**config.mk**
```make
export PLATFORM = asap7
export DESIGN_NAME = wb_xbar_n
export DESIGN_NICKNAME = d
export VERILOG_FILES = /design/src/rtl/wb_xbar_pkg.sv /design/src/rtl/wb_xbar_decode.sv /design/src/rtl/wb_xbar_n.sv
export SDC_FILE = /design/constraint.sdc
export NUM_CORES = 1
export LEC_CHECK = 0
export ABC_AREA = 1
export BUFFER_PORTS_ARGS = -buffer_cell BUFx4_ASAP7_75t_R
export CAP_MARGIN = 20
export CORE_AREA = 1.5 1.5 16.9 17.1
export CORNER = BC
export CTS_CLUSTER_DIAMETER = 30
export DETAILED_ROUTE_END_ITERATION = 8
export DIE_AREA = 0 0 18.4 18.6
export PLACE_DENSITY = 0.71
export SETUP_SLACK_MARGIN = 40.0
export SYNTH_ARGS = -nofsm -noshare
export SYNTH_HDL_FRONTEND = slang
export SYNTH_SLANG_ARGS = --single-unit
```
**constraint.sdc**
```tcl
# times in ps, capacitances in fF
create_clock -name clk -period 250 [get_ports clk]
set_clock_uncertainty 15 [all_clocks]
set_input_delay 25 -clock clk [delete_from_list [all_inputs] [get_ports clk]]
set_output_delay 25 -clock clk [all_outputs]
set_load 10 [all_outputs]
```
**src/rtl/wb_xbar_pkg.sv**
```systemverilog
`default_nettype none
// ============================================================================
// Module   : wb_xbar_pkg
// Purpose  : Shared types, default address map and width helper for the
//            single-master Wishbone interconnect.
// Revision : 1.0 - initial release
// ============================================================================
package wb_xbar_pkg;

    typedef enum logic [1:0] {
        ST_IDLE = 2'd0,
        ST_BUSY = 2'd1,
        ST_RESP = 2'd2
    } xbar_state_e;

    localparam logic [31:0] MEM_START     = 32'h0000_0000;
    localparam logic [31:0] MEM_END       = 32'h000f_ffff;
    localparam logic [31:0] UART_START    = 32'h0010_0000;
    localparam logic [31:0] UART_END      = 32'h0010_0000;
    localparam logic [31:0] DISPLAY_START = 32'h0100_0000;
    localparam logic [31:0] DISPLAY_END   = 32'h0100_0000;
    localparam logic [31:0] UART_RX_START = 32'h1000_0000;
    localparam logic [31:0] UART_RX_END   = 32'h1000_0004;

    // Never returns less than 1 so that single-entry cases still get a real vector.
    function automatic int clog2(input int value);
        int w;
        w = 1;
        while ((1 << w) < value) begin
            w = w + 1;
        end
        return w;
    endfunction

endpackage
`default_nettype wire

```
**src/rtl/wb_xbar_decode.sv**
```systemverilog
`default_nettype none
// ============================================================================
// Module   : wb_xbar_decode
// Purpose  : Combinational priority address decoder; lowest slave index
//            wins where ranges overlap.
// Revision : 1.0 - initial release
// ============================================================================
module wb_xbar_decode
    import wb_xbar_pkg::*;
#(
    parameter int                          N_SLAVES  = 4,
    parameter int                          ADR_W     = 32,
    parameter logic [N_SLAVES*ADR_W-1:0]   SLV_START = '0,
    parameter logic [N_SLAVES*ADR_W-1:0]   SLV_END   = '0,
    parameter int                          IDX_W     = clog2(N_SLAVES)
) (
    input  logic [ADR_W-1:0] i_adr,
    output logic             o_hit,
    output logic [IDX_W-1:0] o_index,
    output logic             o_miss
);

    logic [N_SLAVES-1:0] w_in_range;

    // Offset-from-start compare keeps each range test a single unsigned compare.
    for (genvar gi = 0; gi < N_SLAVES; gi++) begin : g_range
        localparam logic [ADR_W-1:0] c_START = SLV_START[gi*ADR_W +: ADR_W];
        localparam logic [ADR_W-1:0] c_SPAN  = SLV_END[gi*ADR_W +: ADR_W] - c_START;
        assign w_in_range[gi] = ((i_adr - c_START) <= c_SPAN);
    end

    always_comb begin
        o_index = '0;
        for (int i = N_SLAVES - 1; i >= 0; i--) begin
            if (w_in_range[i]) begin
                o_index = IDX_W'(i);
            end
        end
    end

    assign o_hit  = |w_in_range;
    assign o_miss = ~o_hit;

endmodule
`default_nettype wire

```
**src/rtl/wb_xbar_n.sv**
```systemverilog
`default_nettype none
// ============================================================================
// Module   : wb_xbar_n
// Purpose  : Single-master, N-slave Wishbone classic interconnect with a
//            registered grant, per-transaction timeout and fault capture.
// Revision : 1.0 - initial release
// ============================================================================
module wb_xbar_n
    import wb_xbar_pkg::*;
#(
    parameter int                        N_SLAVES       = 4,
    parameter int                        ADR_W          = 32,
    parameter int                        DAT_W          = 32,
    parameter logic [N_SLAVES*ADR_W-1:0] SLV_START      = {UART_RX_START, DISPLAY_START,
                                                           UART_START, MEM_START},
    parameter logic [N_SLAVES*ADR_W-1:0] SLV_END        = {UART_RX_END, DISPLAY_END,
                                                           UART_END, MEM_END},
    parameter int                        TIMEOUT_CYCLES = 255,
    parameter bit                        UNMAPPED_ERR   = 1'b0
) (
    input  logic                      clk,
    input  logic                      rst,
    input  logic [ADR_W-1:0]          cpu_adr,
    input  logic [DAT_W-1:0]          cpu_dat_o,
    input  logic                      cpu_we,
    input  logic                      cpu_cyc,
    input  logic                      cpu_stb,
    output logic [DAT_W-1:0]          cpu_dat_i,
    output logic                      cpu_ack,
    output logic                      cpu_err,
    output logic [N_SLAVES*ADR_W-1:0] slv_adr,
    output logic [N_SLAVES*DAT_W-1:0] slv_dat_o,
    output logic [N_SLAVES-1:0]       slv_we,
    output logic [N_SLAVES-1:0]       slv_cyc,
    output logic [N_SLAVES-1:0]       slv_stb,
    input  logic [N_SLAVES*DAT_W-1:0] slv_dat_i,
    input  logic [N_SLAVES-1:0]       slv_ack,
    output logic                      err_valid,
    output logic [ADR_W-1:0]          err_adr,
    output logic                      err_timeout
);

    localparam int                 c_IDX_W   = clog2(N_SLAVES);
    localparam int                 c_CNT_W   = clog2(TIMEOUT_CYCLES + 1);
    localparam bit                 c_TO_EN   = (TIMEOUT_CYCLES != 0);
    localparam logic [c_CNT_W-1:0] c_TO_LAST = c_CNT_W'(TIMEOUT_CYCLES - 1);

    xbar_state_e          state_q, state_d;
    logic [c_IDX_W-1:0]   grant_q, grant_d;
    logic [c_CNT_W-1:0]   cnt_q, cnt_d;
    logic                 cause_q, cause_d;
    logic                 err_valid_q, err_valid_d;
    logic [ADR_W-1:0]     err_adr_q, err_adr_d;
    logic                 err_timeout_q, err_timeout_d;

    logic                 w_hit;
    logic                 w_miss;
    logic [c_IDX_W-1:0]   w_index;
    logic [DAT_W-1:0]     w_slv_dat [N_SLAVES];

    wb_xbar_decode #(
        .N_SLAVES  (N_SLAVES),
        .ADR_W     (ADR_W),
        .SLV_START (SLV_START),
        .SLV_END   (SLV_END),
        .IDX_W     (c_IDX_W)
    ) u_decode (
        .i_adr     (cpu_adr),
        .o_hit     (w_hit),
        .o_index   (w_index),
        .o_miss    (w_miss)
    );

    for (genvar gi = 0; gi < N_SLAVES; gi++) begin : g_unpack
        assign w_slv_dat[gi] = slv_dat_i[gi*DAT_W +: DAT_W];
    end

    assign slv_adr   = {N_SLAVES{cpu_adr}};
    assign slv_dat_o = {N_SLAVES{cpu_dat_o}};
    assign slv_we    = {N_SLAVES{cpu_we}};
    assign slv_cyc   = {N_SLAVES{cpu_cyc}};

    always_comb begin
        state_d       = state_q;
        grant_d       = grant_q;
        cnt_d         = '0;
        cause_d       = cause_q;
        err_valid_d   = err_valid_q;
        err_adr_d     = err_adr_q;
        err_timeout_d = err_timeout_q;
        slv_stb       = '0;
        cpu_ack       = 1'b0;
        cpu_err       = 1'b0;
        cpu_dat_i     = '0;

        case (state_q)
            ST_IDLE: begin
                if (cpu_cyc && cpu_stb) begin
                    if (w_hit) begin
                        grant_d = w_index;
                        state_d = ST_BUSY;
                    end
                    if (w_miss) begin
                        cause_d = 1'b0;
                        state_d = ST_RESP;
                    end
                end
            end

            ST_BUSY: begin
                cpu_dat_i = w_slv_dat[grant_q];
                if (!cpu_cyc) begin
                    state_d = ST_IDLE;
                end else begin
                    slv_stb[grant_q] = cpu_stb;
                    cpu_ack          = slv_ack[grant_q];
                    // A late ACK on the final allowed cycle still completes normally.
                    if (slv_ack[grant_q]) begin
                        state_d = ST_IDLE;
                    end else if (c_TO_EN && (cnt_q == c_TO_LAST)) begin
                        cause_d = 1'b1;
                        state_d = ST_RESP;
                    end else begin
                        cnt_d = cnt_q + c_CNT_W'(1);
                    end
                end
            end

            ST_RESP: begin
                if (cpu_cyc) begin
                    cpu_ack       = ~UNMAPPED_ERR;
                    cpu_err       = UNMAPPED_ERR;
                    err_valid_d   = 1'b1;
                    err_adr_d     = cpu_adr;
                    err_timeout_d = cause_q;
                end
                state_d = ST_IDLE;
            end

            default: begin
                state_d = ST_IDLE;
            end
        endcase
    end

    always_ff @(posedge clk) begin
        if (!rst) begin
            state_q       <= ST_IDLE;
            grant_q       <= '0;
            cnt_q         <= '0;
            cause_q       <= 1'b0;
            err_valid_q   <= 1'b0;
            err_adr_q     <= '0;
            err_timeout_q <= 1'b0;
        end else begin
            state_q       <= state_d;
            grant_q       <= grant_d;
            cnt_q         <= cnt_d;
            cause_q       <= cause_d;
            err_valid_q   <= err_valid_d;
            err_adr_q     <= err_adr_d;
            err_timeout_q <= err_timeout_d;
        end
    end

    assign err_valid   = err_valid_q;
    assign err_adr     = err_adr_q;
    assign err_timeout = err_timeout_q;

endmodule
`default_nettype wire

```
**asap7_excerpts/config.mk**
```make
# From asap7/config.mk (excerpt)
# A value set with ?= is a default, which the design's own settings replace.
export DONT_USE_CELLS          = *x1p*_ASAP7* *xp*_ASAP7*
export DONT_USE_CELLS          += SDF* ICG*
export IO_PLACER_H             ?= M4
export IO_PLACER_V             ?= M5
export PLACE_DENSITY ?= 0.60
export MIN_ROUTING_LAYER       ?= M2
export MIN_CLK_ROUTING_LAYER   ?= M4
export MAX_ROUTING_LAYER       ?= M7
```
**asap7_excerpts/tech.lef**
```lef
# From asap7/lef/asap7_tech_1x_201209.lef (excerpt)
LAYER M1
  TYPE ROUTING ;
  DIRECTION VERTICAL ;
  PITCH 0.036 ;
  WIDTH 0.018 ;
END M1
LAYER M2
  TYPE ROUTING ;
  DIRECTION HORIZONTAL ;
  WIDTH 0.018 ;
  PITCH 0.045 0.036 ;
END M2
LAYER M3
  TYPE ROUTING ;
  DIRECTION VERTICAL ;
  PITCH 0.036 ;
  WIDTH 0.018 ;
END M3
LAYER M4
  TYPE ROUTING ;
  DIRECTION HORIZONTAL ;
  PITCH 0.048 ;
  WIDTH 0.024 ;
END M4
LAYER M5
  TYPE ROUTING ;
  DIRECTION VERTICAL ;
  PITCH 0.048 ;
  WIDTH 0.024 ;
END M5
LAYER M6
  TYPE ROUTING ;
  DIRECTION HORIZONTAL ;
  PITCH 0.064 ;
  WIDTH 0.032 ;
END M6
LAYER M7
  TYPE ROUTING ;
  DIRECTION VERTICAL ;
  PITCH 0.064 ;
  WIDTH 0.032 ;
  TYPE ROUTING ;
  DIRECTION VERTICAL ;
END M7
# From asap7/lef/asap7sc7p5t_28_R_1x_220121a.lef (excerpt)
SITE asap7sc7p5t
  CLASS CORE ;
  SIZE 0.054 BY 0.270 ;
END asap7sc7p5t
```
**asap7_excerpts/setRC.tcl**
```tcl
# From asap7/setRC.tcl (excerpt)
# kohm/um and fF/um, for estimates until the routed wires are extracted.
set_layer_rc -layer M2 -resistance 4.62311E-02 -capacitance 1.84542E-01
set_layer_rc -layer M3 -resistance 3.63251E-02 -capacitance 1.53955E-01
set_layer_rc -layer M4 -resistance 2.03083E-02 -capacitance 1.89434E-01
set_layer_rc -layer M5 -resistance 1.93005E-02 -capacitance 1.71593E-01
set_layer_rc -layer M6 -resistance 1.18619E-02 -capacitance 1.76146E-01
set_layer_rc -layer M7 -resistance 1.25311E-02 -capacitance 1.47030E-01
set_wire_rc -signal -resistance 3.23151E-02 -capacitance 1.73323E-01
set_wire_rc -clock -resistance 5.13971E-02 -capacitance 1.44549E-01
```
**asap7_excerpts/cells.lib**
```liberty
/* An excerpt, not the whole library; the values are those that the flow read. Cells: for some kinds
   of gate, the type with the most instances after synthesis of run 1. It also covers part of the
   worst setup path after layout of run 1. Some of that path's arcs have their delay table, with
   only the index points near the path's slews and loads. Of an arc's conditions, only those that
   set its delay on the path are kept. All files have the units and conditions of the first. Other
   cells, attributes and tables are omitted. */
/* asap7/lib/NLDM/asap7sc7p5t_AO_RVT_FF_nldm_211120.lib.gz */
library (asap7sc7p5t_AO_RVT_FF_nldm_211120) {
  delay_model : table_lookup;
  capacitive_load_unit (1,ff);
  leakage_power_unit : "1pW";
  time_unit : "1ps";
  voltage_unit : "1V";
  nom_temperature : 0;
  nom_voltage : 0.77;
  operating_conditions (PVT_0P77V_0C) {
    process : 1;
    temperature : 0;
    voltage : 0.77;
  }
  lu_table_template (delay_template_7x7_x1) {
    variable_1 : input_net_transition;
    variable_2 : total_output_net_capacitance;
  }
  cell (AO22x1_ASAP7_75t_R) {
    area : 0.13122;
    leakage_power () {
      value : 71.8776;
    }
    pin (Y) {
      direction : output;
      function : "(A1 * A2) + (B1 * B2)";
      timing () {
        related_pin : "A1";
        timing_sense : positive_unate;
        timing_type : combinational;
        when : "(A2 * !B1 * B2)";
        cell_fall (delay_template_7x7_x1) {
          index_1 ("20, 40");
          index_2 ("0.72, 1.44, 2.88");
          values ( \
            "21.8103, 24.1771, 28.1651", \
            "25.6466, 28.0771, 32.1441" \
          );
        }
      }
    }
    pin (A1) {
      direction : input;
      capacitance : 0.415121;
    }
    pin (A2) {
      direction : input;
      capacitance : 0.451093;
    }
    pin (B1) {
      direction : input;
      capacitance : 0.439486;
    }
    pin (B2) {
      direction : input;
      capacitance : 0.466129;
    }
  }
}
/* asap7/lib/NLDM/asap7sc7p5t_INVBUF_RVT_FF_nldm_220122.lib.gz */
library (asap7sc7p5t_INVBUF_RVT_FF_nldm_211120) {
  lu_table_template (delay_template_7x7_x1) {
    variable_1 : input_net_transition;
    variable_2 : total_output_net_capacitance;
  }
  cell (BUFx2_ASAP7_75t_R) {
    area : 0.0729;
    leakage_power () {
      value : 86.9786;
    }
    pin (Y) {
      direction : output;
      function : "A";
    }
    pin (A) {
      direction : input;
      capacitance : 0.577042;
    }
  }
  cell (BUFx6f_ASAP7_75t_R) {
    area : 0.1458;
    pin (Y) {
      direction : output;
      function : "A";
      timing () {
        related_pin : "A";
        timing_sense : positive_unate;
        timing_type : combinational;
        cell_fall (delay_template_7x7_x1) {
          index_1 ("10, 20");
          index_2 ("5.76, 11.52, 23.04");
          values ( \
            "14.9841, 17.745, 22.5971", \
            "18.0847, 20.795, 25.6444" \
          );
        }
      }
    }
    pin (A) {
      direction : input;
      capacitance : 1.33316;
    }
  }
  cell (INVx1_ASAP7_75t_R) {
    area : 0.04374;
    leakage_power () {
      value : 32.6162;
    }
    pin (Y) {
      direction : output;
      function : "!A";
    }
    pin (A) {
      direction : input;
      capacitance : 0.683716;
    }
  }
}
/* asap7/lib/NLDM/asap7sc7p5t_OA_RVT_FF_nldm_211120.lib.gz */
library (asap7sc7p5t_OA_RVT_FF_nldm_211120) {
  lu_table_template (delay_template_7x7_x1) {
    variable_1 : input_net_transition;
    variable_2 : total_output_net_capacitance;
  }
  cell (OA21x2_ASAP7_75t_R) {
    area : 0.10206;
    pin (Y) {
      direction : output;
      function : "(A1 * B) + (A2 * B)";
      timing () {
        related_pin : "A1";
        timing_sense : positive_unate;
        timing_type : combinational;
        cell_fall (delay_template_7x7_x1) {
          index_1 ("5, 10, 20");
          index_2 ("1.44, 2.88");
          values ( \
            "16.9888, 19.4744", \
            "18.0556, 20.5361", \
            "20.2547, 22.7275" \
          );
        }
      }
    }
    pin (A1) {
      direction : input;
      capacitance : 0.618357;
    }
    pin (A2) {
      direction : input;
      capacitance : 0.64849;
    }
    pin (B) {
      direction : input;
      capacitance : 0.636321;
    }
  }
}
/* asap7/lib/NLDM/asap7sc7p5t_SIMPLE_RVT_FF_nldm_211120.lib.gz */
library (asap7sc7p5t_SIMPLE_RVT_FF_nldm_250407) {
  lu_table_template (delay_template_7x7) {
    variable_1 : input_net_transition;
    variable_2 : total_output_net_capacitance;
  }
  cell (AND2x4_ASAP7_75t_R) {
    area : 0.1458;
    pin (Y) {
      direction : output;
      function : "(A * B)";
      timing () {
        related_pin : "A";
        timing_sense : positive_unate;
        timing_type : combinational;
        cell_fall (delay_template_7x7) {
          index_1 ("20, 40");
          index_2 ("2.88, 5.76, 11.52");
          values ( \
            "19.2737, 21.5035, 25.3264", \
            "24.3851, 26.717, 30.6194" \
          );
        }
      }
    }
    pin (A) {
      direction : input;
      capacitance : 1.12829;
    }
    pin (B) {
      direction : input;
      capacitance : 1.0873;
    }
  }
}
/* asap7/lib/NLDM/asap7sc7p5t_SEQ_RVT_FF_nldm_220123.lib */
library (asap7sc7p5t_SEQ_RVT_FF_nldm_220123) {
  lu_table_template (delay_template_7x7) {
    variable_1 : input_net_transition;
    variable_2 : total_output_net_capacitance;
  }
  cell (DFFHQNx2_ASAP7_75t_R) {
    area : 0.30618;
    pin (QN) {
      direction : output;
      function : "IQN";
      timing () {
        related_pin : "CLK";
        timing_sense : non_unate;
        timing_type : rising_edge;
        cell_fall (delay_template_7x7) {
          index_1 ("10, 20");
          index_2 ("2.88, 5.76");
          values ( \
            "45.5373, 52.0612", \
            "48.2708, 54.794" \
          );
        }
      }
    }
    pin (CLK) {
      direction : input;
      capacitance : 0.521959;
    }
    pin (D) {
      direction : input;
      capacitance : 0.621553;
    }
    ff (IQN,IQNN) {
      clocked_on : "CLK";
      next_state : "!D";
    }
  }
}
```
[After elaboration in Yosys (flattened, before gate mapping)]
Cells that the tools add are included.
Storage, ports and cells
  output and inout bits: 336
  input port bits: 201
  latch bits: 0
  memory bits (read-only): 0
  memories kept: 0
  flip-flop bits (word level): 47
  word-level logic and storage cells: 71
  RAM bits: 0
Operators by class
  div/mod/pow operators: 0
  shift-type cells: 0
  $add $sub $neg: 4
  bitwise logic cells: 5
  reduce and logical (&&, ||, !) cells: 10
  muxes and demuxes: 29
  order comparisons: 7
  equality and inequality tests: 9
  multiply operators: 0
Operator list (count)
  32-bit 2-to-1 mux: 3
  32-bit binary-select mux with 2-bit select: 1
  32-bit by 1-bit less-or-equal comparator with 1-bit output (second input constant): 2
  32-bit by 20-bit less-or-equal comparator with 1-bit output (second input constant): 1
  32-bit by 3-bit less-or-equal comparator with 1-bit output (second input constant): 1
  32-bit by 21-bit subtractor with 32-bit output (second input constant): 1
  32-bit by 25-bit subtractor with 32-bit output (second input constant): 1
  32-bit by 29-bit subtractor with 32-bit output (second input constant): 1
  2-bit 2-to-1 mux: 9
  2-bit inequality test (second input constant): 5
  1-bit 2-to-1 mux: 9
  8-bit by 1-bit adder with 8-bit output (second input constant): 1
  8-bit == test (second input constant): 1
  4-bit 2-to-1 mux: 2
  6-bit AND reduction: 1
  5-bit OR reduction: 1
  4-bit AND: 1
  4-bit inequality test (second input constant): 1
  1-bit case mux with 2 select lines: 2
  2-bit case mux with 2 select lines: 1
  2-bit AND reduction: 2
  4-bit OR reduction: 1
  3-bit >= comparator (second input constant): 1
  2-bit by 3-bit < comparator with 1-bit output (second input constant): 1
  11 further kinds: 14

[Longest topological paths before layout]
Gate-level depths: netlist of run 1.
  depth after elaboration: 7
  gate-level depth with buffers: 11
  depth with buffers taken out: 10

[Modules after synthesis]
A second synthesis of run 1 with hierarchy kept.
Second synthesis, totals
  cells, all modules: 748
  area total of the unflattened synthesis: 74.023 µm²
By module, submodules not included
  wb_xbar_n: instances 1, cells an instance 654, area each 64.808 µm²
  wb_xbar_decode: instances 1, cells an instance 94, area each 9.215 µm²

[Least setup slack after synthesis of run 1]
No wires, ideal clock.
  path kind: register to register
  from: register grant_q[0]
  to: register cnt_q[1]
  period minus slack after synthesis: 205.5 ps
  slack: 44.5 ps
  data arrival time: 175.2 ps
  setup time: 15.3 ps
  required time: 219.7 ps
  cell stages (with the launch flop): 9
  cell sequence: DFFHQNx1 > INVx2 > NOR2x1 > AO22x1 > NOR2x1 > AND3x1 > NAND2x1 > NOR2x2 > AND3x1
Between the ends
  longest elaborated chain between the ends: 3
RTL lines
  start, declared: line wb_xbar_n.sv:49  | logic [c_IDX_W-1:0] grant_q, grant_d;
  start signal, assigned: line wb_xbar_n.sv:157  | grant_q <= grant_d;
  1-bit binary-select mux with 2-bit select: line wb_xbar_n.sv:118  | if (slv_ack[grant_q]) begin
  1-bit 2-to-1 mux (not written as such): line wb_xbar_n.sv:118
  5-bit OR reduction (no source line)
  end signal, assigned: line wb_xbar_n.sv:158  | cnt_q <= cnt_d;
  end, declared: line wb_xbar_n.sv:50  | logic [c_CNT_W-1:0] cnt_q, cnt_d;
Every way passes these cells. The select of a mux whose other input is x is not followed.
A chain may end at the register's enable or synchronous reset.

[Worst setup path in the final report of run 1]
  from: register grant_q[1]
  to: output port cpu_dat_i[10]
Between the ends
  longest elaborated chain between the ends: 5
RTL lines
  2-bit inverter with 3-bit output (not written as such): line wb_xbar_n.sv:111  | cpu_dat_i = w_slv_dat[grant_q];
  32-bit binary-select mux with 2-bit select: line wb_xbar_n.sv:111
  32-bit 2-to-1 mux (not written as such) (2 in series): line wb_xbar_n.sv:111
  32-bit 2-to-1 mux: line wb_xbar_n.sv:96  | case (state_q)
  end, declared: line wb_xbar_n.sv:28  | output logic [DAT_W-1:0] cpu_dat_i,
Every way passes these cells. The select of a mux whose other input is x is not followed.

[Use of the excerpt's cells after synthesis of run 1]
Cells by type
  BUFx2: count 291, area of all instances 21.214 µm²
  INVx1: count 88, area of all instances 3.849 µm²
  AO22x1: count 66, area of all instances 8.661 µm²
  OA21x2: count 33, area of all instances 3.368 µm²
  types not in the excerpt (20): count 263, area of all instances 35.925 µm²
  all cells: count 741, area of all instances 73.017 µm²

[Worst setup path after layout of run 1, arc by arc]
Extracted parasitics: loads include the wires, and delays are computed at the effective capacitance, not at the whole load.
Start of the path
  path kind: register to output
  clock arrival at the launching flip-flop: 42.1 ps
Arcs
  DFFHQNx2: pins CLK -> QN, edge in and out rise -> fall, input wire delay 0.0 ps, input slew 17.4 ps, output load 4.41 fF, arc delay 50.9 ps
  AND2x4: pins A -> Y, edge in and out fall -> fall, input wire delay 0.2 ps, input slew 26.1 ps, output load 8.53 fF, arc delay 24.5 ps
  BUFx6f: pins A -> Y, edge in and out fall -> fall, input wire delay 0.9 ps, input slew 15.6 ps, output load 13.72 fF, arc delay 18.0 ps
  AO22x1: pins A1 -> Y, edge in and out fall -> fall, input wire delay 5.7 ps, input slew 24.2 ps, output load 0.88 fF, arc delay 23.1 ps
  OA21x2: pins A1 -> Y, edge in and out fall -> fall, input wire delay 0.1 ps, input slew 9.0 ps, output load 2.62 fF, arc delay 19.6 ps
  BUFx6f: pins A -> Y, edge in and out fall -> fall, input wire delay 0.6 ps, input slew 11.5 ps, output load 10.18 fF, arc delay 16.9 ps
At the end point
  data arrival time: 204.0 ps
  required time: 210.0 ps
  slack: 6.0 ps

==> flow_metrics.env, run 1 <==
export IMPL_status="finished clean"
export IMPL_numCtsBuffers=5
export IMPL_required_ps=210
export IMPL_async_flop_share=0
export IMPL_wl_per_cell_um=2.46
export IMPL_syn_num_nets=942
export IMPL_netlist_top_cells_count="BUFx2 (291), INVx1 (88), AO22x1 (66), NAND2x1 (64), DFFHQNx1 (47)"
export IMPL_max_freq_ghz=4.10
export IMPL_reg2reg_slack_ps=43
export IMPL_worst_pin_slew_ps=130
export IMPL_multi_input_area_um2=34.1
export IMPL_synthesis_area_um2=73.0
export IMPL_max_cap_violations=0
export IMPL_synth_top_area_share=0.291
export IMPL_fillCellCount=1130
export IMPL_ff_latch_area_um2=13.7
export IMPL_slew_headroom=0.595
export IMPL_cts_buffer_depth=2
export IMPL_die_area_um2=342
export IMPL_ys_flop_type="DFFHQNx1"
export IMPL_coreArea_um2=236
export IMPL_yosysWarningCount=1
export IMPL_yosysMostFrequentCell="BUFx2"
export IMPL_drc=0
export IMPL_cts_tree="built"
export IMPL_vias=6107
export IMPL_die_h_um=18.6
export IMPL_postCtsHoldBufs=0
export IMPL_ios=537
export IMPL_synthTopCellsByArea="BUFx2 (29%), DFFHQNx1 (19%), AO22x1 (12%), NAND2x1 (7.7%), INVx1 (5.3%)"
export IMPL_cts_root_buf="BUFx4"
export IMPL_timing_rr_end="cnt_q[2]"
export IMPL_h_tree_depth=2
export IMPL_rsz0062_at_grt="yes"
export IMPL_hold_depth=2
export IMPL_clkLatencyLatePin_ps=42
export IMPL_synth_seq_area_share=0.188
export IMPL_cts_sinks=47
export IMPL_clk_pin_slew_worst_paths_ps=18
export IMPL_irDropWorstVdd_mv=2.77
export IMPL_grt_max_degree=67
export IMPL_totalWireLength_um=2350
export IMPL_grt_pass1_vias=5681
export IMPL_arrival_ps=204
export IMPL_antenna_diode_count=0
export IMPL_setup_viol=0
export IMPL_worst_hold_path_type="in -> reg"
export IMPL_nets=1042
export IMPL_p_total_uw=874
export IMPL_grt_first_pass_wirelength_um=3410
export IMPL_synth_cell_types=24
export IMPL_startpoint_type="register"
export IMPL_core_rowCount=57
export IMPL_final_util=0.411
export IMPL_hpwl_um=1960
export IMPL_r2r_start="grant_q[0]"
export IMPL_place_congestion=0.565
export IMPL_syn_avg_cell_area_um2=0.0985
export IMPL_drive_gt1_frac=0.596
export IMPL_initial_utilization=0.309
export IMPL_power_density_mw_per_mm2=9020
export IMPL_synth_largest_area_cell="BUFx2"
export IMPL_fp_dieW_um=18.4
export IMPL_ant_nets=0
export IMPL_grt_overflow_total=0
export IMPL_first_pass_iters=4
export IMPL_netlist_instances=741
export IMPL_grtUsageTotal=0.0784
export IMPL_synthSimpleGateAreaFrac=0.207
export IMPL_crit_type="reg -> out"
export IMPL_drt_iter0_drc=112
export IMPL_yosys_area_share_adder=0
export IMPL_leakage_nw=69.1
export IMPL_synth_xor_area_frac=0.00659
export IMPL_crit_path_end_kind="primary output"
export IMPL_hold_viol_final=0
export IMPL_worstPathMaxFanout=22
export IMPL_period_needed_ps=244
export IMPL_hold_path_end="err_valid"
export IMPL_syn2layout_area_growth_pct=32.8
export IMPL_finalMaxSlewViolations=0
export IMPL_min_period_over_period=0.976
export IMPL_r2r_cells=8
export IMPL_port_buffers=370
export IMPL_holdCritStartpoint="rst"
export IMPL_vias_per_cell=6.40
export IMPL_synth_compound_gate_area_share=0.249
export IMPL_synth_comb_area_leader="buffers and inverters"
export IMPL_tns_ps=0
export IMPL_whs_ps=0.214
export IMPL_ys_ff_latch=47
## critical path, stage by stage, from the launching register on
cell and delay, ps:
DFFHQNx2 51, AND2x4 24, BUFx6f 18, AO22x1 23, OA21x2 20, BUFx6f 17
## layout by cell type (no fill, tap or decap)
master      n
AOI21x1     6
NAND2x1    64
DFFHQNx2    2
AO22x2     10
BUFx2       1
AO211x2     1
BUFx6f     35
NOR2x2      9
NAND3x1     6
INVx1      88
INVx3       1
AND2x4      1
BUFx3       6
BUFx4     340
AND3x1     13
OA21x2     33
NOR2x1     34
NOR3x1      7
BUFx4f      8
BUFx10      1
TIELOx1     1
AND2x2      7
INVx2       4
OA211x2    33
AO22x1     56
DFFHQNx1   45
NAND2x2     5
XOR2x2      3
AO21x1      4
OR4x1       6
AND3x2      1
OAI21x1     9
## per-layer routing
layer,global-route usage,vias to the layer above,wire length [um]
M1,-,2324,-
M2,0.164,2897,847
M3,0.126,531,874
M4,0.0622,221,393
M5,0.0295,128,183
M6,0.0165,6,49
M7,0,-,0
## worst max-delay path by stage
| stage | from | to | slack, ps |
|---|---|---|---|
| after CTS | grant_q[0] | cpu_dat_i[2] | 2 |
| after global placement | grant_q[1] | cnt_q[2] | 28 |
| final | grant_q[1] | cpu_dat_i[10] | 6 |
| after detailed placement | grant_q[1] | cnt_q[3] | 26 |
| after global routing | grant_q[0] | cpu_dat_i[23] | -0.9 |
| after floorplan | grant_q[0] | cnt_q[1] | 45 |
## cell type report
class	count	area share
clock buffer	6	0.00602
inverter	93	0.0429
multi-input combinational	308	0.352
sequential	47	0.142
tap	114	0.0343
tie	1	0.000451
timing repair buffer	385	0.422
## metrics by stage
step                      setup WS, ps  std cells  instance area, um^2
final                             5.98        954                 96.9
after global routing            -0.856        954                 96.9
after CTS                         1.96        951                 95.5
after detailed placement          26.4        939                 93.6
after global placement            28.2        939                 93.6
after floorplan                   44.5        741                 73.0
## report_power, final
part	leakage [nW]	internal [mW]	total (mW)	switching, mW
clock network	0.424	0.0535	0.137	0.0840
logic	60.9	0.182	0.443	0.261
registers	7.82	0.292	0.294	0.00205
## flip-flops by register name, summed over array words and instances, names as in the netlist
register and flops:
err_valid 1, err_adr 32, err_timeout 1, state_q 2
grant_q 2, cnt_q 8, cause_q 1
## logic make-up after synthesis
logic type | Yosys count
AO/OA/AOI/OAI | 152
XOR/XNOR | 3
buffers and inverters | 385
flip-flops | 47
other | 1
AND/OR/NAND/NOR | 153
## what timing repair did
action / CTS / global route
resized for setup: 39 / 54
endpoints found under the setup margin: 45 / 51
gates cloned: 2 / 1
pin swaps: 0 / 11
setup buffers: 4 / 2
Power figures use the tool's default switching activity.
==> run 2, diff against run 1 <==
--- a/config.mk
+++ b/config.mk
@@ -8,12 +8,12 @@
 export ABC_AREA = 1
 export BUFFER_PORTS_ARGS = -buffer_cell BUFx4_ASAP7_75t_R
 export CAP_MARGIN = 20
-export CORE_AREA = 1.5 1.5 16.9 17.1
+export CORE_AREA = 1.5 1.5 16.8 17
 export CORNER = BC
 export CTS_CLUSTER_DIAMETER = 30
 export DETAILED_ROUTE_END_ITERATION = 8
-export DIE_AREA = 0 0 18.4 18.6
-export PLACE_DENSITY = 0.71
+export DIE_AREA = 0 0 18.3 18.5
+export PLACE_DENSITY = 0.72
 export SETUP_SLACK_MARGIN = 40.0
 export SYNTH_ARGS = -nofsm -noshare
 export SYNTH_HDL_FRONTEND = slang
==> constraint.sdc (replaced) <==
# times in ps, capacitances in fF
create_clock -name clk -period 300 [get_ports clk]
set_clock_uncertainty 15 [all_clocks]
set_input_delay 30 -clock clk [delete_from_list [all_inputs] [get_ports clk]]
set_output_delay 30 -clock clk [all_outputs]
set_load 10 [all_outputs]
==> run 2 against run 1 <==
  * Design area decreased by 0.44%
  * Die area decreased by 1.1%
  * Largest power group unchanged
  * Clock power increased by 7%
  * Sequential cell count unchanged
  * Sequential power decreased by 17%
  * Critical endpoint is now cpu_dat_i[13]
  * First-iteration DRC count increased by 7.1%
  * Utilization increased by 0.70 points
  * Non-clock buffer count increased by 3
==> flow_metrics.env, run 2 (synthesis results as in run 1) <==
export IMPL_grt_pass1_vias=5634
export IMPL_wl_per_cell_um=2.46
export IMPL_drc=0
export IMPL_totalWireLength_um=2360
export IMPL_layout_common_cells="BUFx4 (357), INVx1 (88), AO22x1 (64), NAND2x1 (64), DFFHQNx1 (45)"
export IMPL_final_common_cell="BUFx4"
export IMPL_final_util=0.418
export IMPL_cts_root_buf="BUFx4"
export IMPL_first_pass_iters=4
export IMPL_rsz0062_at_grt="yes"
export IMPL_antenna_diode_count=0
export IMPL_vias_per_cell=6.48
export IMPL_startpoint_type="register"
export IMPL_vias=6205
export IMPL_die_h_um=18.5
export IMPL_seq_power_share=0.323
export IMPL_p_sw_frac=0.388
export IMPL_cts_buffer_depth=2
export IMPL_setup_viol=0
export IMPL_grtUsageTotal=0.0796
export IMPL_clkLatencyLatePin_ps=43
export IMPL_largest_register_ffs=32
export IMPL_hpwl_um=1980
export IMPL_cts_tree="built"
export IMPL_port_buffers=370
export IMPL_crit_path_end_kind="primary output"
export IMPL_cts_sinks=47
export IMPL_switching_power_uw=294
export IMPL_max_cap_violations=0
export IMPL_grt_overflow_total=0
export IMPL_ios=537
export IMPL_status="finished clean"
export IMPL_slew_headroom=0.753
export IMPL_grt_first_pass_wirelength_um=3430
export IMPL_h_tree_depth=2
export IMPL_worstPathMaxFanout=16
export IMPL_period_needed_ps=262
export IMPL_ant_nets=0
export IMPL_place_congestion=0.554
export IMPL_hold_viol_final=0
export IMPL_leakage_nw=67.6
export IMPL_finalMaxSlewViolations=0
export IMPL_syn2layout_area_growth_pct=32.2
export IMPL_worst_hold_path_type="in -> reg"
export IMPL_drive_gt1_frac=0.590
export IMPL_clk_pin_slew_worst_paths_ps=19
export IMPL_p_clk_frac=0.193
export IMPL_fp_dieW_um=18.3
export IMPL_power_density_mw_per_mm2=7870
export IMPL_die_area_um2=339
export IMPL_min_period_over_period=0.874
export IMPL_nets=1046
export IMPL_drt_iter0_drc=120
export IMPL_irDropWorstVdd_mv=3.09
export IMPL_internal_power_uw=465
export IMPL_initial_utilization=0.316
export IMPL_tns_ps=0
export IMPL_coreArea_um2=231
export IMPL_numCtsBuffers=5
export IMPL_combPwrFrac=0.484
export IMPL_worst_pin_slew_ps=78.9
export IMPL_required_ps=255
export IMPL_max_freq_ghz=3.81
export IMPL_postCtsHoldBufs=0
export IMPL_crit_type="reg -> out"
export IMPL_arrival_ps=217
export IMPL_core_rowCount=56
export IMPL_grt_max_degree=44
==> run 2: critical path: stages (launching register included) <==
cell	delay (ps)
DFFHQNx2	55
NOR2x1	19
BUFx6f	16
BUFx3	19
AO22x1	24
OA21x2	18
BUFx4f	18
==> run 2: path summary, 6_finish.rpt <==
kind / startpoint / end / slack [ps] / cells after the start
max: grant_q[1] / cpu_dat_i[13] / 38 / 6
min: rst / err_valid / 3 / 2
max reg2reg: grant_q[1] / cnt_q[4] / 82 / 8
min reg2reg: err_valid / err_valid / 32 / 2
==> run 2: what timing repair did <==
action / in CTS / in global routing
cloned: 3 / 1
setup endpoints to repair: 28 / 36
pin swaps: 1 / 2
setup buffers: 4 / 5
gates resized for setup: 33 / 10
==> run 2: metrics by stage <==
stage	cells	total power, mW	hold WS (ps)	setup slack, ps	instance area, um^2
finish	958	0.759	2.91	37.8	96.5
CTS	952	0.765	3.15	35.5	95.7
global placement	937	0.623	30.6	66.8	93.5
floorplan	741	0.652	28.9	94.5	73.0
global route	958	0.778	1.64	30.4	96.5
detailed placement	937	0.624	31.5	64.8	93.5
==> run 2: cell type report <==
type                    instances  area, um^2
multi-input cells             309        34.2
repair buffers                388        40.2
flip-flops and latches         47        13.7
tie cells                       1      0.0437
well taps                     112        3.27
clock buffers                   8       0.889
inverters                      93        4.17
fillers                      1133         135
==> run 2: power groups by stage <==
stage	logic, mW	registers, mW	clock network (mW)
5_1_grt	0.378	0.245	0.155
3_3_place_gp	0.369	0.254	0
4_1_cts	0.370	0.245	0.149
6_report	0.368	0.245	0.147
2_1_floorplan	0.398	0.254	0
3_5_place_dp	0.369	0.254	0
==> run 2: routing by layer <==
| metal | vias to the layer above | GRT usage | wire length, um |
|---|---|---|---|
| M1 | 2335 | - | - |
| M2 | 3002 | 0.167 | 845 |
| M3 | 539 | 0.129 | 895 |
| M4 | 230 | 0.0606 | 399 |
| M5 | 99 | 0.0335 | 189 |
| M6 | 0 | 0.0103 | 28 |
| M7 | - | 0 | 0 |
==> run 3, diff against run 2 <==
--- a/config.mk
+++ b/config.mk
@@ -8,13 +8,15 @@
 export ABC_AREA = 1
 export BUFFER_PORTS_ARGS = -buffer_cell BUFx4_ASAP7_75t_R
 export CAP_MARGIN = 20
-export CORE_AREA = 1.5 1.5 16.8 17
+export CORE_AREA = 1 1 17.3 17.5
 export CORNER = BC
 export CTS_CLUSTER_DIAMETER = 30
 export DETAILED_ROUTE_END_ITERATION = 8
 export DIE_AREA = 0 0 18.3 18.5
-export PLACE_DENSITY = 0.72
+export PLACE_DENSITY = 0.65
 export SETUP_SLACK_MARGIN = 40.0
 export SYNTH_ARGS = -nofsm -noshare
 export SYNTH_HDL_FRONTEND = slang
+export SYNTH_HIERARCHICAL = 1
+export SYNTH_MINIMUM_KEEP_SIZE = 0
 export SYNTH_SLANG_ARGS = --single-unit
==> constraint.sdc (replaced) <==
# times in ps, capacitances in fF
create_clock -name clk -period 300 [get_ports clk]
set_clock_uncertainty 15 [all_clocks]
set_input_delay 60 -clock clk [delete_from_list [all_inputs] [get_ports clk]]
set_output_delay 60 -clock clk [all_outputs]
set_load 10 [all_outputs]
==> run 3 against run 2 <==
  * Utilization fell by 3.5 points
  * Sequential cell count did not move
  * Setup slack got worse by 22 ps
  * Critical endpoint is now cpu_dat_i[21]
==> flow_metrics.env, run 3 <==
export IMPL_yosysMostFrequentCell="BUFx2"
export IMPL_vias_per_cell=6.18
export IMPL_crit_type="reg -> out"
export IMPL_coreArea_um2=263
export IMPL_min_period_over_period=0.948
export IMPL_synth_seq_area_share=0.185
export IMPL_worst_pin_slew_ps=194
export IMPL_netlist_top_cells_count="BUFx2 (288), INVx1 (89), NAND2x1 (65), AO22x1 (64), DFFHQNx1 (47)"
export IMPL_drive_gt1_frac=0.624
export IMPL_synth_comb_area_leader="buffers and inverters"
export IMPL_place_congestion=0.556
export IMPL_port_buffers=370
export IMPL_rsz0062_at_grt="yes"
export IMPL_syn_num_nets=949
export IMPL_syn2layout_area_growth_pct=36.0
export IMPL_h_tree_depth=2
export IMPL_synth_compound_gate_area_share=0.249
export IMPL_grtUsageTotal=0.0784
export IMPL_initial_utilization=0.281
export IMPL_antenna_diode_count=0
export IMPL_synth_cell_types=35
export IMPL_yosys_area_share_adder=0
export IMPL_layout_common_cells="BUFx4 (341), INVx1 (87), NAND2x1 (65)"
export IMPL_grt_overflow_total=0
export IMPL_cts_tree="built"
export IMPL_numCtsBuffers=5
export IMPL_largest_register_ffs=32
export IMPL_tns_ps=0
export IMPL_leakage_nw=73.0
export IMPL_ant_nets=0
export IMPL_vias=6077
export IMPL_core_rowCount=60
export IMPL_worst_hold_path_type="reg -> reg"
export IMPL_dpl_cell_area_um2=94.4
export IMPL_finalInstanceArea_um2=101
export IMPL_cts_root_buf="BUFx4"
export IMPL_required_ps=225
export IMPL_grt_pass1_vias=5867
export IMPL_synth_xor_area_frac=0.0197
export IMPL_nets=1064
export IMPL_fp_dieW_um=18.3
export IMPL_drc=0
export IMPL_synthSimpleGateAreaFrac=0.198
export IMPL_cts_sinks=47
export IMPL_synthesis_area_um2=74.0
export IMPL_synthTopCellsByArea="BUFx2 (28%), DFFHQNx1 (19%), AO22x1 (11%), NAND2x1 (7.7%), INVx1 (5.3%)"
export IMPL_crit_path_end_kind="primary output"
export IMPL_setup_viol=0
export IMPL_yosysWarningCount=33
export IMPL_wl_per_cell_um=2.33
export IMPL_cts_buffer_depth=2
export IMPL_async_flop_share=0
export IMPL_clk_pin_slew_worst_paths_ps=21
export IMPL_ios=537
export IMPL_power_density_mw_per_mm2=8990
export IMPL_slew_headroom=0.393
export IMPL_drt_iter0_drc=75
export IMPL_syn_avg_cell_area_um2=0.0990
export IMPL_startpoint_type="register"
export IMPL_die_area_um2=339
export IMPL_whs_ps=23.3
export IMPL_hpwl_um=1810
export IMPL_ys_flop_type="DFFHQNx1"
export IMPL_grt_first_pass_wirelength_um=3370
export IMPL_max_cap_violations=0
export IMPL_synth_largest_area_cell="BUFx2"
export IMPL_arrival_ps=209
export IMPL_die_h_um=18.5
export IMPL_clkLatencyLatePin_ps=44
export IMPL_synth_top_area_share=0.284
export IMPL_ys_ff_latch=47
export IMPL_hold_viol_final=0
export IMPL_status="finished clean"
export IMPL_netlist_instances=748
export IMPL_grt_max_degree=68
export IMPL_max_freq_ghz=3.52
export IMPL_totalWireLength_um=2290
export IMPL_irDropWorstVdd_mv=2.42
export IMPL_first_pass_iters=4
export IMPL_period_needed_ps=284
export IMPL_final_common_cell="BUFx4"
export IMPL_finalMaxSlewViolations=0
export IMPL_worstPathMaxFanout=17
-- run 3: report_power, final --
group / total [mW] / internal (mW) / leakage, nW / switching (mW)
Sequential: 0.251 / 0.248 / 7.82 / 0.00297
Combinational: 0.462 / 0.192 / 64.1 / 0.270
Clock: 0.193 / 0.111 / 1.11 / 0.0819
Total: 0.905 / 0.550 / 73.0 / 0.355
-- run 3: what timing repair did --
| item | CTS | global route |
|---|---|---|
| cloned | 7 | 0 |
| hold buffers | 0 | 0 |
| pin swaps | 19 | 30 |
| gates resized for setup | 114 | 15 |
| endpoints found under the setup margin | 37 | 37 |
| setup buffers | 16 | 2 |
-- run 3: cell families (layout without fill, tap and decap cells) --
kind of cell	Yosys count	after routing
and+or+nand+nor	149	149
xor gates and xnor gates	9	9
DFF	47	47
AOI/OAI and AO/OA	155	155
other	1	1
buffers and inverters	387	503
-- run 3: area by class of cell --
class	instances	area, um^2
clock buffers	8	1.25
fillers	1232	163
inverters	95	4.36
multi-input cells	313	35.0
flip-flops and latches	47	13.7
well taps	120	3.50
tie cells	1	0.0437
repair buffers	400	42.8
-- run 3: final timing paths --
check,start,slack (ps),depth (start not counted),end
max,grant_q[1],16,6,cpu_dat_i[21]
min reg2reg,cause_q,23,1,cause_q
max reg2reg,state_q[1],59,7,err_adr[0]
min,cause_q,23,1,cause_q
-- run 3: per-layer routing --
layer / track usage / wire (um) / up-vias
M6: 0.00742 / 20 / 0
M7: 0 / 0 / -
M1: - / - / 2361
M3: 0.148 / 969 / 507
M5: 0.0242 / 128 / 110
M4: 0.0549 / 404 / 175
M2: 0.155 / 769 / 2924
-- run 3: stage by stage --
| stage | std cells | utilization | setup slack [ps] | power (mW) |
|---|---|---|---|---|
| 4_1_cts | 982 | 0.381 | 16.6 | 0.912 |
| 2_1_floorplan | 748 | - | 55.4 | 0.715 |
| 5_1_grt | 984 | 0.382 | 8.67 | 0.929 |
| 6_report | 984 | 0.382 | 15.7 | 0.905 |
| 3_5_place_dp | 951 | 0.359 | 23.4 | 0.707 |
| 3_3_place_gp | 951 | 0.359 | 24.8 | 0.707 |
-- run 3: critical path: stages, from the launching register on --
cell      delay (ps)
DFFHQNx2          50
BUFx3             18
NOR2x1            14
BUFx6f            20
AO22x2            21
OA21x2            17
BUFx6f            16
